**config.mk**
```make
export PLATFORM = ihp-sg13g2
export DESIGN_NAME = sound_ready_gen_flat
export DESIGN_NICKNAME = d
export VERILOG_FILES = /design/src/rtl/sound_ready_gen_if.sv /design/src/rtl/sound_ready_gen.sv /design/src/flat_wrapper.sv
export SDC_FILE = /design/constraint.sdc
export NUM_CORES = 1
export LEC_CHECK = 0
export ABC_AREA = 1
export BUFFER_PORTS_ARGS = -buffer_cell sg13g2_buf_4
export CAP_MARGIN = 5
export CORE_AREA = 35 35 98 101
export CTS_CLUSTER_DIAMETER = 120
export DETAILED_ROUTE_END_ITERATION = 7
export DIE_AREA = 0 0 133 136
export PLACE_DENSITY = 0.49
export SYNTH_ARGS = -nofsm -noshare
export SYNTH_HDL_FRONTEND = slang
export SYNTH_SLANG_ARGS = --single-unit
```
**constraint.sdc**
```tcl
create_clock -name clock -period 2 [get_ports clock]
set_clock_uncertainty 0.1 [all_clocks]
set_input_delay 0.4 -clock clock [delete_from_list [all_inputs] [get_ports clock]]
set_output_delay 0.4 -clock clock [all_outputs]
set_load 0.02 [all_outputs]
```
**src/rtl/sound_ready_gen_if.sv**
```systemverilog
// Sound-port bus bundle between the CPU side (master) and sound_ready_gen (slave).
// sound_write is a one-clock valid qualifying sound_write_data; SOUND_READY low asks the CPU to stretch its I/O cycle.
interface sound_ready_gen_if;
  logic       sound_cs;
  logic       IOW_N;
  logic [7:0] data_bus;
  logic       sound_write;
  logic [7:0] sound_write_data;
  logic       SOUND_READY;

  modport master (
    output sound_cs,
    output IOW_N,
    output data_bus,
    input  sound_write,
    input  sound_write_data,
    input  SOUND_READY
  );

  modport slave (
    input  sound_cs,
    input  IOW_N,
    input  data_bus,
    output sound_write,
    output sound_write_data,
    output SOUND_READY
  );
endinterface

```
**src/rtl/sound_ready_gen.sv**
```systemverilog
// SN76489 write strobe and SOUND_READY wait-state generator for the sound I/O port.
// Define SOUND_WAIT_STATE_EN to insert wait states; otherwise SOUND_READY is tied high.
module sound_ready_gen #(
  parameter int BUSY_TICKS = 32,
  parameter int CNT_WIDTH  = 6
) (
  input  logic             clock,
  input  logic             reset,
  input  logic             cpu_clock_posedge,
  input  logic             sound_clock_tick,
  sound_ready_gen_if.slave bus,
  output logic [1:0]       state_dbg
);

  typedef enum logic [1:0] {
    IDLE    = 2'd0,
    BUSY    = 2'd1,
    RELEASE = 2'd2
  } state_t;

  state_t     state_q, state_d;
  logic       wr_q, wr_d;
  logic [7:0] data_q, data_d;
  logic       bus_write;
  logic       start;

  assign bus_write = bus.sound_cs & ~bus.IOW_N;
  assign start     = cpu_clock_posedge & bus_write;

`ifdef SOUND_WAIT_STATE_EN
  localparam logic [CNT_WIDTH-1:0] LOAD = CNT_WIDTH'(BUSY_TICKS - 1);

  logic [CNT_WIDTH-1:0] cnt_q, cnt_d;
`else
  logic unused_tick;
  localparam int unused_busy_cfg = BUSY_TICKS + CNT_WIDTH;

  assign unused_tick = sound_clock_tick;
`endif

  always_comb begin
    state_d = state_q;
    wr_d    = 1'b0;
    data_d  = data_q;
`ifdef SOUND_WAIT_STATE_EN
    cnt_d   = cnt_q;
`endif
    unique case (state_q)
      IDLE: begin
        if (start) begin
          wr_d   = 1'b1;
          data_d = bus.data_bus;
`ifdef SOUND_WAIT_STATE_EN
          cnt_d   = LOAD;
          state_d = BUSY;
`else
          state_d = RELEASE;
`endif
        end
      end
      BUSY: begin
`ifdef SOUND_WAIT_STATE_EN
        // The tick that finds the counter at zero is the last busy tick.
        if (sound_clock_tick) begin
          if (cnt_q != '0) begin
            cnt_d = cnt_q - 1'b1;
          end else begin
            state_d = bus_write ? RELEASE : IDLE;
          end
        end
`else
        state_d = IDLE;
`endif
      end
      RELEASE: begin
        // Wait for the CPU bus cycle to end so one write yields one strobe.
        if (!bus_write) begin
          state_d = IDLE;
        end
      end
      default: begin
        state_d = IDLE;
      end
    endcase
  end

  always_ff @(posedge clock) begin
    if (reset) begin
      state_q <= IDLE;
      wr_q    <= 1'b0;
      data_q  <= 8'h00;
`ifdef SOUND_WAIT_STATE_EN
      cnt_q   <= '0;
`endif
    end else begin
      state_q <= state_d;
      wr_q    <= wr_d;
      data_q  <= data_d;
`ifdef SOUND_WAIT_STATE_EN
      cnt_q   <= cnt_d;
`endif
    end
  end

  assign bus.sound_write      = wr_q;
  assign bus.sound_write_data = data_q;
`ifdef SOUND_WAIT_STATE_EN
  assign bus.SOUND_READY      = (state_q != BUSY);
`else
  assign bus.SOUND_READY      = 1'b1;
`endif
  assign state_dbg            = state_q;

endmodule
```
**src/flat_wrapper.sv**
```systemverilog
// flat-port wrapper written by rule: the top's interface ports become plain ports
module sound_ready_gen_flat 
#(
  parameter int BUSY_TICKS = 32,
  parameter int CNT_WIDTH  = 6
)
  (clock, reset, cpu_clock_posedge, sound_clock_tick, state_dbg, bus_sound_cs, bus_IOW_N, bus_data_bus, bus_sound_write, bus_sound_write_data, bus_SOUND_READY);
  sound_ready_gen_if bus_i ();
  input  logic clock;
  input  logic reset;
  input  logic cpu_clock_posedge;
  input  logic sound_clock_tick;
  output logic [1:0] state_dbg;
  input wire logic [$bits(bus_i.sound_cs)-1:0] bus_sound_cs;
  input wire logic [$bits(bus_i.IOW_N)-1:0] bus_IOW_N;
  input wire logic [$bits(bus_i.data_bus)-1:0] bus_data_bus;
  output wire logic [$bits(bus_i.sound_write)-1:0] bus_sound_write;
  output wire logic [$bits(bus_i.sound_write_data)-1:0] bus_sound_write_data;
  output wire logic [$bits(bus_i.SOUND_READY)-1:0] bus_SOUND_READY;
  assign bus_i.sound_cs = bus_sound_cs;
  assign bus_i.IOW_N = bus_IOW_N;
  assign bus_i.data_bus = bus_data_bus;
  assign bus_sound_write = bus_i.sound_write;
  assign bus_sound_write_data = bus_i.sound_write_data;
  assign bus_SOUND_READY = bus_i.SOUND_READY;
  sound_ready_gen #(.BUSY_TICKS(BUSY_TICKS), .CNT_WIDTH(CNT_WIDTH)) u_core (.clock(clock), .reset(reset), .cpu_clock_posedge(cpu_clock_posedge), .sound_clock_tick(sound_clock_tick), .bus(bus_i), .state_dbg(state_dbg));
endmodule
```
### Word level (Yosys, flattened, before mapping)

Cells that the tools add are included.

* $add $sub $neg: 0
* multiply operators: 0
* divide/modulo/power cells: 0
* $lt $le $gt $ge: 0
* equality and inequality tests: 3
* shift operators: 0
* muxes and demuxes: 4
* bitwise gates (word level): 4
* reduce and logical (&&, ||, !) cells: 4

Operators by type and width (number)
* 2-to-1 mux 2 bit: 2
* one-hot mux 2 bit (2 select lines): 1
* AND reduction 2 bit: 2
* AND 1 bit: 2
* equality test 2 bit, second input constant: 1
* zero test 2 bit: 1
* != test 2 x 1 -> 1 bit, second input constant: 1
* != test 2 bit, second input constant: 1
* NOT 1 bit: 2
* OR reduction 2 bit: 1
* 2-to-1 mux 1 bit: 1

* register bits after elaboration: 11
* bits in latches: 0
* memory bits (writable): 0
* bits in read-only memories: 0
* logic and storage cells: 18
* memories: 0

### Depth between registers and ports, before layout

* depth after elaboration: 5
* gate-level depth with buffers: 5
* gate-level depth less buffers: 5

### Worst setup path before layout

Ideal clock, no wire load.

* kind: input to register
* start point: input port cpu_clock_posedge
* end point: register u_core.data_q[5] (netlist: u_core.bus.sound_write_data[5])
* arrival: 0.817 ns
* slack: 0.964 ns
* stages on the path: 5
* path through: inv_4 nor2_2 nand2_2 nand2b_1 nor2b_2

* longest elaborated chain between the ends: 2

Ends and longest elaborated chain
* start, declared: line flat_wrapper.sv:11 `input logic cpu_clock_posedge;`
* AND 1 bit: line sound_ready_gen.sv:28 `assign start = cpu_clock_posedge & bus_write;`
* AND reduction 2 bit (no source line)
* end signal, assigned: line sound_ready_gen.sv:98 `data_q <= data_d;`
* end, declared: line sound_ready_gen.sv:23 `logic [7:0] data_q, data_d;`

Every way passes these cells.
A chain may end at the register's enable or synchronous reset.

### Final worst setup path

* start point: input port cpu_clock_posedge
* end point: register u_core.data_q[7] (netlist: u_core.bus.sound_write_data[7])

Same word-level chain as after synthesis.

==> impl_summary.txt <==
----------------------------------------------------
[Worst hold path]
  Worst hold path class ... register to register

[Synth]
  Synthesized-area fraction occupied by xor and xnor cells ... 0%
  Top-area cell type share of the netlist area ... a little over half
  Synthesized area per cell ... 14.7 um2
  Synthesized cell area ... a little over 900 um2
  Fraction of the mapped netlist area in simple logic gates ... a little over a third
  Most used flip-flop cell after synthesis ... sg13g2_dfrbpq_1
  Sequential element share of the synthesized area ... a little over half
  Synth cell count leaders ... 10 x sg13g2_dfrbpq_1, 9 x sg13g2_inv_1, 8 x sg13g2_nand2_1, 8 x sg13g2_nand2b_1, 8 x sg13g2_nand3_1
  Ranking of synthesized cells by area ... sg13g2_dfrbpq_1 53%, sg13g2_nand2b_1 7.9%, sg13g2_nand3_1 7.9%, sg13g2_nor2b_1 6.9%, sg13g2_nand2_1 6.3%
  Number of distinct library cells after synthesis ... 16
  Post-synthesis compound-gate area fraction ... 0%
  Number of flip-flops and latches in the synthesized netlist ... 10
  Largest family of logic cells by synthesized area ... simple AND/OR/NAND/NOR gates
  Mapped Cells ... 63
  Multiplexer area fraction after synthesis ... 0%
  Most frequent cell after synthesis ... sg13g2_dfrbpq_1
  Number of warning messages in the yosys log ... 1
  Cell type with the highest aggregate area in the netlist ... sg13g2_dfrbpq_1

[Global route]
  Metal4 usage ... 0%
  Vias in the first global route ... between 400 and 500
  Global routing usage on Metal2 ... 4.31%
  Grt peak-use layer ... Metal2
  Metal3 track demand over resource in global routing ... 3.30%
  Overflow left after global routing ... 0
  All-Layer GR Usage ... under 10%
  Initial antenna violation count ... 0
  Maximum number of pins on one net before global-route repair ... 9
  Global-route wire length before repair ... 3510 um

[Timing]
  Pins over their fanout limit ... 0
  Final count of pins violating max slew ... 0
  Worst slew slack as a fraction of its limit ... 93.6%
  Clock period minus worst slack ... about 1.0 ns
  Final-report setup violation count ... 0
  Setup slack after layout ... about 1 ns
  Post-route setup TNS ... 0 ns
  Unrepaired setup endpoints after global routing ... false
  Worst Max-Slew Pin Slew ... approximately 0.16 ns
  Max frequency ... about 0.99 GHz
  Share of the cycle needed by the critical path after routing ... between 50% and 60%
  Hold Violations, Final ... 0

[Floorplanning]
  Total Die Area ... about 18000 um2
  Core Region ... 3800 um2
  Number of placed I/O pins ... 26
  Die boundary width ... 133 um
  Tap Cells ... 0
  Y dimension of the die ... 136 um
  Number of placement rows ... 16
  Starting density of the core ... between 20 and 25%

[Route]
  Via density per instance ... between 4 and 5
  Total Metal3 wirelength after detailed routing ... around 1100 um
  Wire length per cell ... ~24 um
  Number of vias after detailed routing ... 441
  Metal4 wire length ... 0 um
  Post-route ant nets ... 0
  Detailed-routing wirelength on Metal2 ... about 1200 um
  Initial DRC Count ... 3
  Total detailed-routing wirelength ... 2340 um
  Detailed-route DRC error count ... 0
  Length of the first detailed-routing pass in iterations ... 2

[Setup path]
  Kind of critical path ... input port to register
  Arrival time of data at the critical path endpoint ... 0.94 ns
  Crit path launch type ... input port
  CP endpoint kind ... register
  Maximum fanout along the worst path ... 6
  Required @ worst endpoint ... around 1.9 ns

[Clocking]
  Buffer cell driving the clock tree root ... sg13g2_buf_2
  Clock H-tree levels ... 1
  Clock latency of the later-clocked register in the worst-skew pair ... about 0.16 ns
  CTS-repair resized insts ... 0
  Number of setup buffers added after CTS ... 0
  Clock slew at the register clock pins of the worst setup and hold paths ... 0.06 ns
  Hold-fix buffers, CTS ... 0
  Maximum clock path buffer count ... 2
  TritonCTS Sinks ... 10
  Clock buffers created by TritonCTS ... 3
  TritonCTS clock tree ... done

[Run]
  Maximum Capacitance Violations ... 0

[Placed design]
  Cell area after placement ... between 1000 and 1500 um2
  Routability congestion estimate from global placement ... between 0.4 and 0.5
  I/O Buffers ... 22
  HPWL reported at the end of detailed placement ... about 2000 um
  Setup slack after placement ... 0.807 ns

[Finish]
  Share of cells above drive strength 1 ... ~31%
  Total non-filler cell area in the finished layout ... between 1000 and 1500 um2
  Area Overhead vs Synth ... 46.2%
  Ant. Diodes ... 0
  Footprint of the multi-input gates ... between 300 and 400 um2
  Filler Cells Inserted ... around 270
  Final #Nets ... roughly 120
  Flip-flop and latch area ... roughly 500 um2
  Final cell utilization of the core ... a little over a third

[Power]
  P_leak ... approximately 160 nW
  Overall power consumption ... a little over 0.4 mW
  Worst voltage drop across the vdd grid ... 0.00229 V
  Cell Pwr Density ... around 300 nW/um2

[Run status]
  Run status ... completed

----------------------------------------------------
[metal layers]
layer / part of all wire (%) / up-vias
Metal5: 0 / -
Metal4: 0 / 0
Metal3: 48 / 0
Metal2: 52 / 186
Metal1: - / 255
[metrics by stage]
stage / hold WS [ns] / cells
after floorplan: 0.261 / 73
after global placement: 0.237 / 96
after detailed placement: 0.241 / 96
after CTS: 0.260 / 99
after global routing: 0.255 / 99
final: 0.257 / 99
[cells by family after synthesis]
group                  Yosys count
other                            2
AND/OR/NAND/NOR                 38
flip-flops                      10
buffers and inverters           13
[critical path, cell delays in order]
cell             delay, ns
sg13g2_buf_4          0.07
sg13g2_inv_4          0.02
sg13g2_nor2_2         0.06
sg13g2_nand2_2        0.09
sg13g2_buf_1          0.15
sg13g2_nand2b_1       0.06
sg13g2_nor2b_1        0.10
[layout by cell type, fill, tap and decap left out]
cell type,Yosys,final
sg13g2_buf_1,2,3
sg13g2_buf_2,0,3
sg13g2_buf_4,0,22
sg13g2_dfrbpq_1,10,10
sg13g2_inv_1,9,9
sg13g2_inv_2,1,1
sg13g2_inv_4,1,1
sg13g2_nand2_1,8,8
sg13g2_nand2_2,1,1
sg13g2_nand2b_1,8,8
sg13g2_nand3_1,8,8
sg13g2_nor2_1,2,2
sg13g2_nor2_2,2,2
sg13g2_nor2b_1,7,7
sg13g2_nor2b_2,1,1
sg13g2_nor4_1,1,1
sg13g2_tiehi,1,11
sg13g2_tielo,1,1
[path summary, 6_finish.rpt]
path                                                                  start                                     endpoint  slack, ns  cells past startpoint
worst min register to register  u_core.bus.sound_write_data[4]$_SDFFE_PP0P_  u_core.bus.sound_write_data[4]$_SDFFE_PP0P_       0.26                      2
worst min-delay path            u_core.bus.sound_write_data[4]$_SDFFE_PP0P_  u_core.bus.sound_write_data[4]$_SDFFE_PP0P_       0.26                      2
worst max register to register             u_core.state_dbg[1]$_SDFFE_PP0P_  u_core.bus.sound_write_data[7]$_SDFFE_PP0P_       1.09                      5
worst max-delay path                                      cpu_clock_posedge  u_core.bus.sound_write_data[7]$_SDFFE_PP0P_       0.99                      7
[sequential cells by signal, indices dropped and copies added, names as in the netlist]
register                     count
u_core.state_dbg                 1
u_core.bus.sound_write           1
u_core.bus.sound_write_data      8
[area by class of cell]
type | count | area share (%)
inverter | 11 | 4.97
clock buffer | 3 | 2.02
tie | 12 | 6.45
timing repair buffer | 25 | 25.3
multi-input combinational | 38 | 25.0
sequential | 10 | 36.3
[report_power, final]
group          switching (mW)  internal [mW]  total [mW]
Sequential            0.00252          0.279       0.282
Combinational          0.0272         0.0322      0.0594
Clock                  0.0408         0.0299      0.0708
No activity file was read; power rests on OpenSTA's default activity.
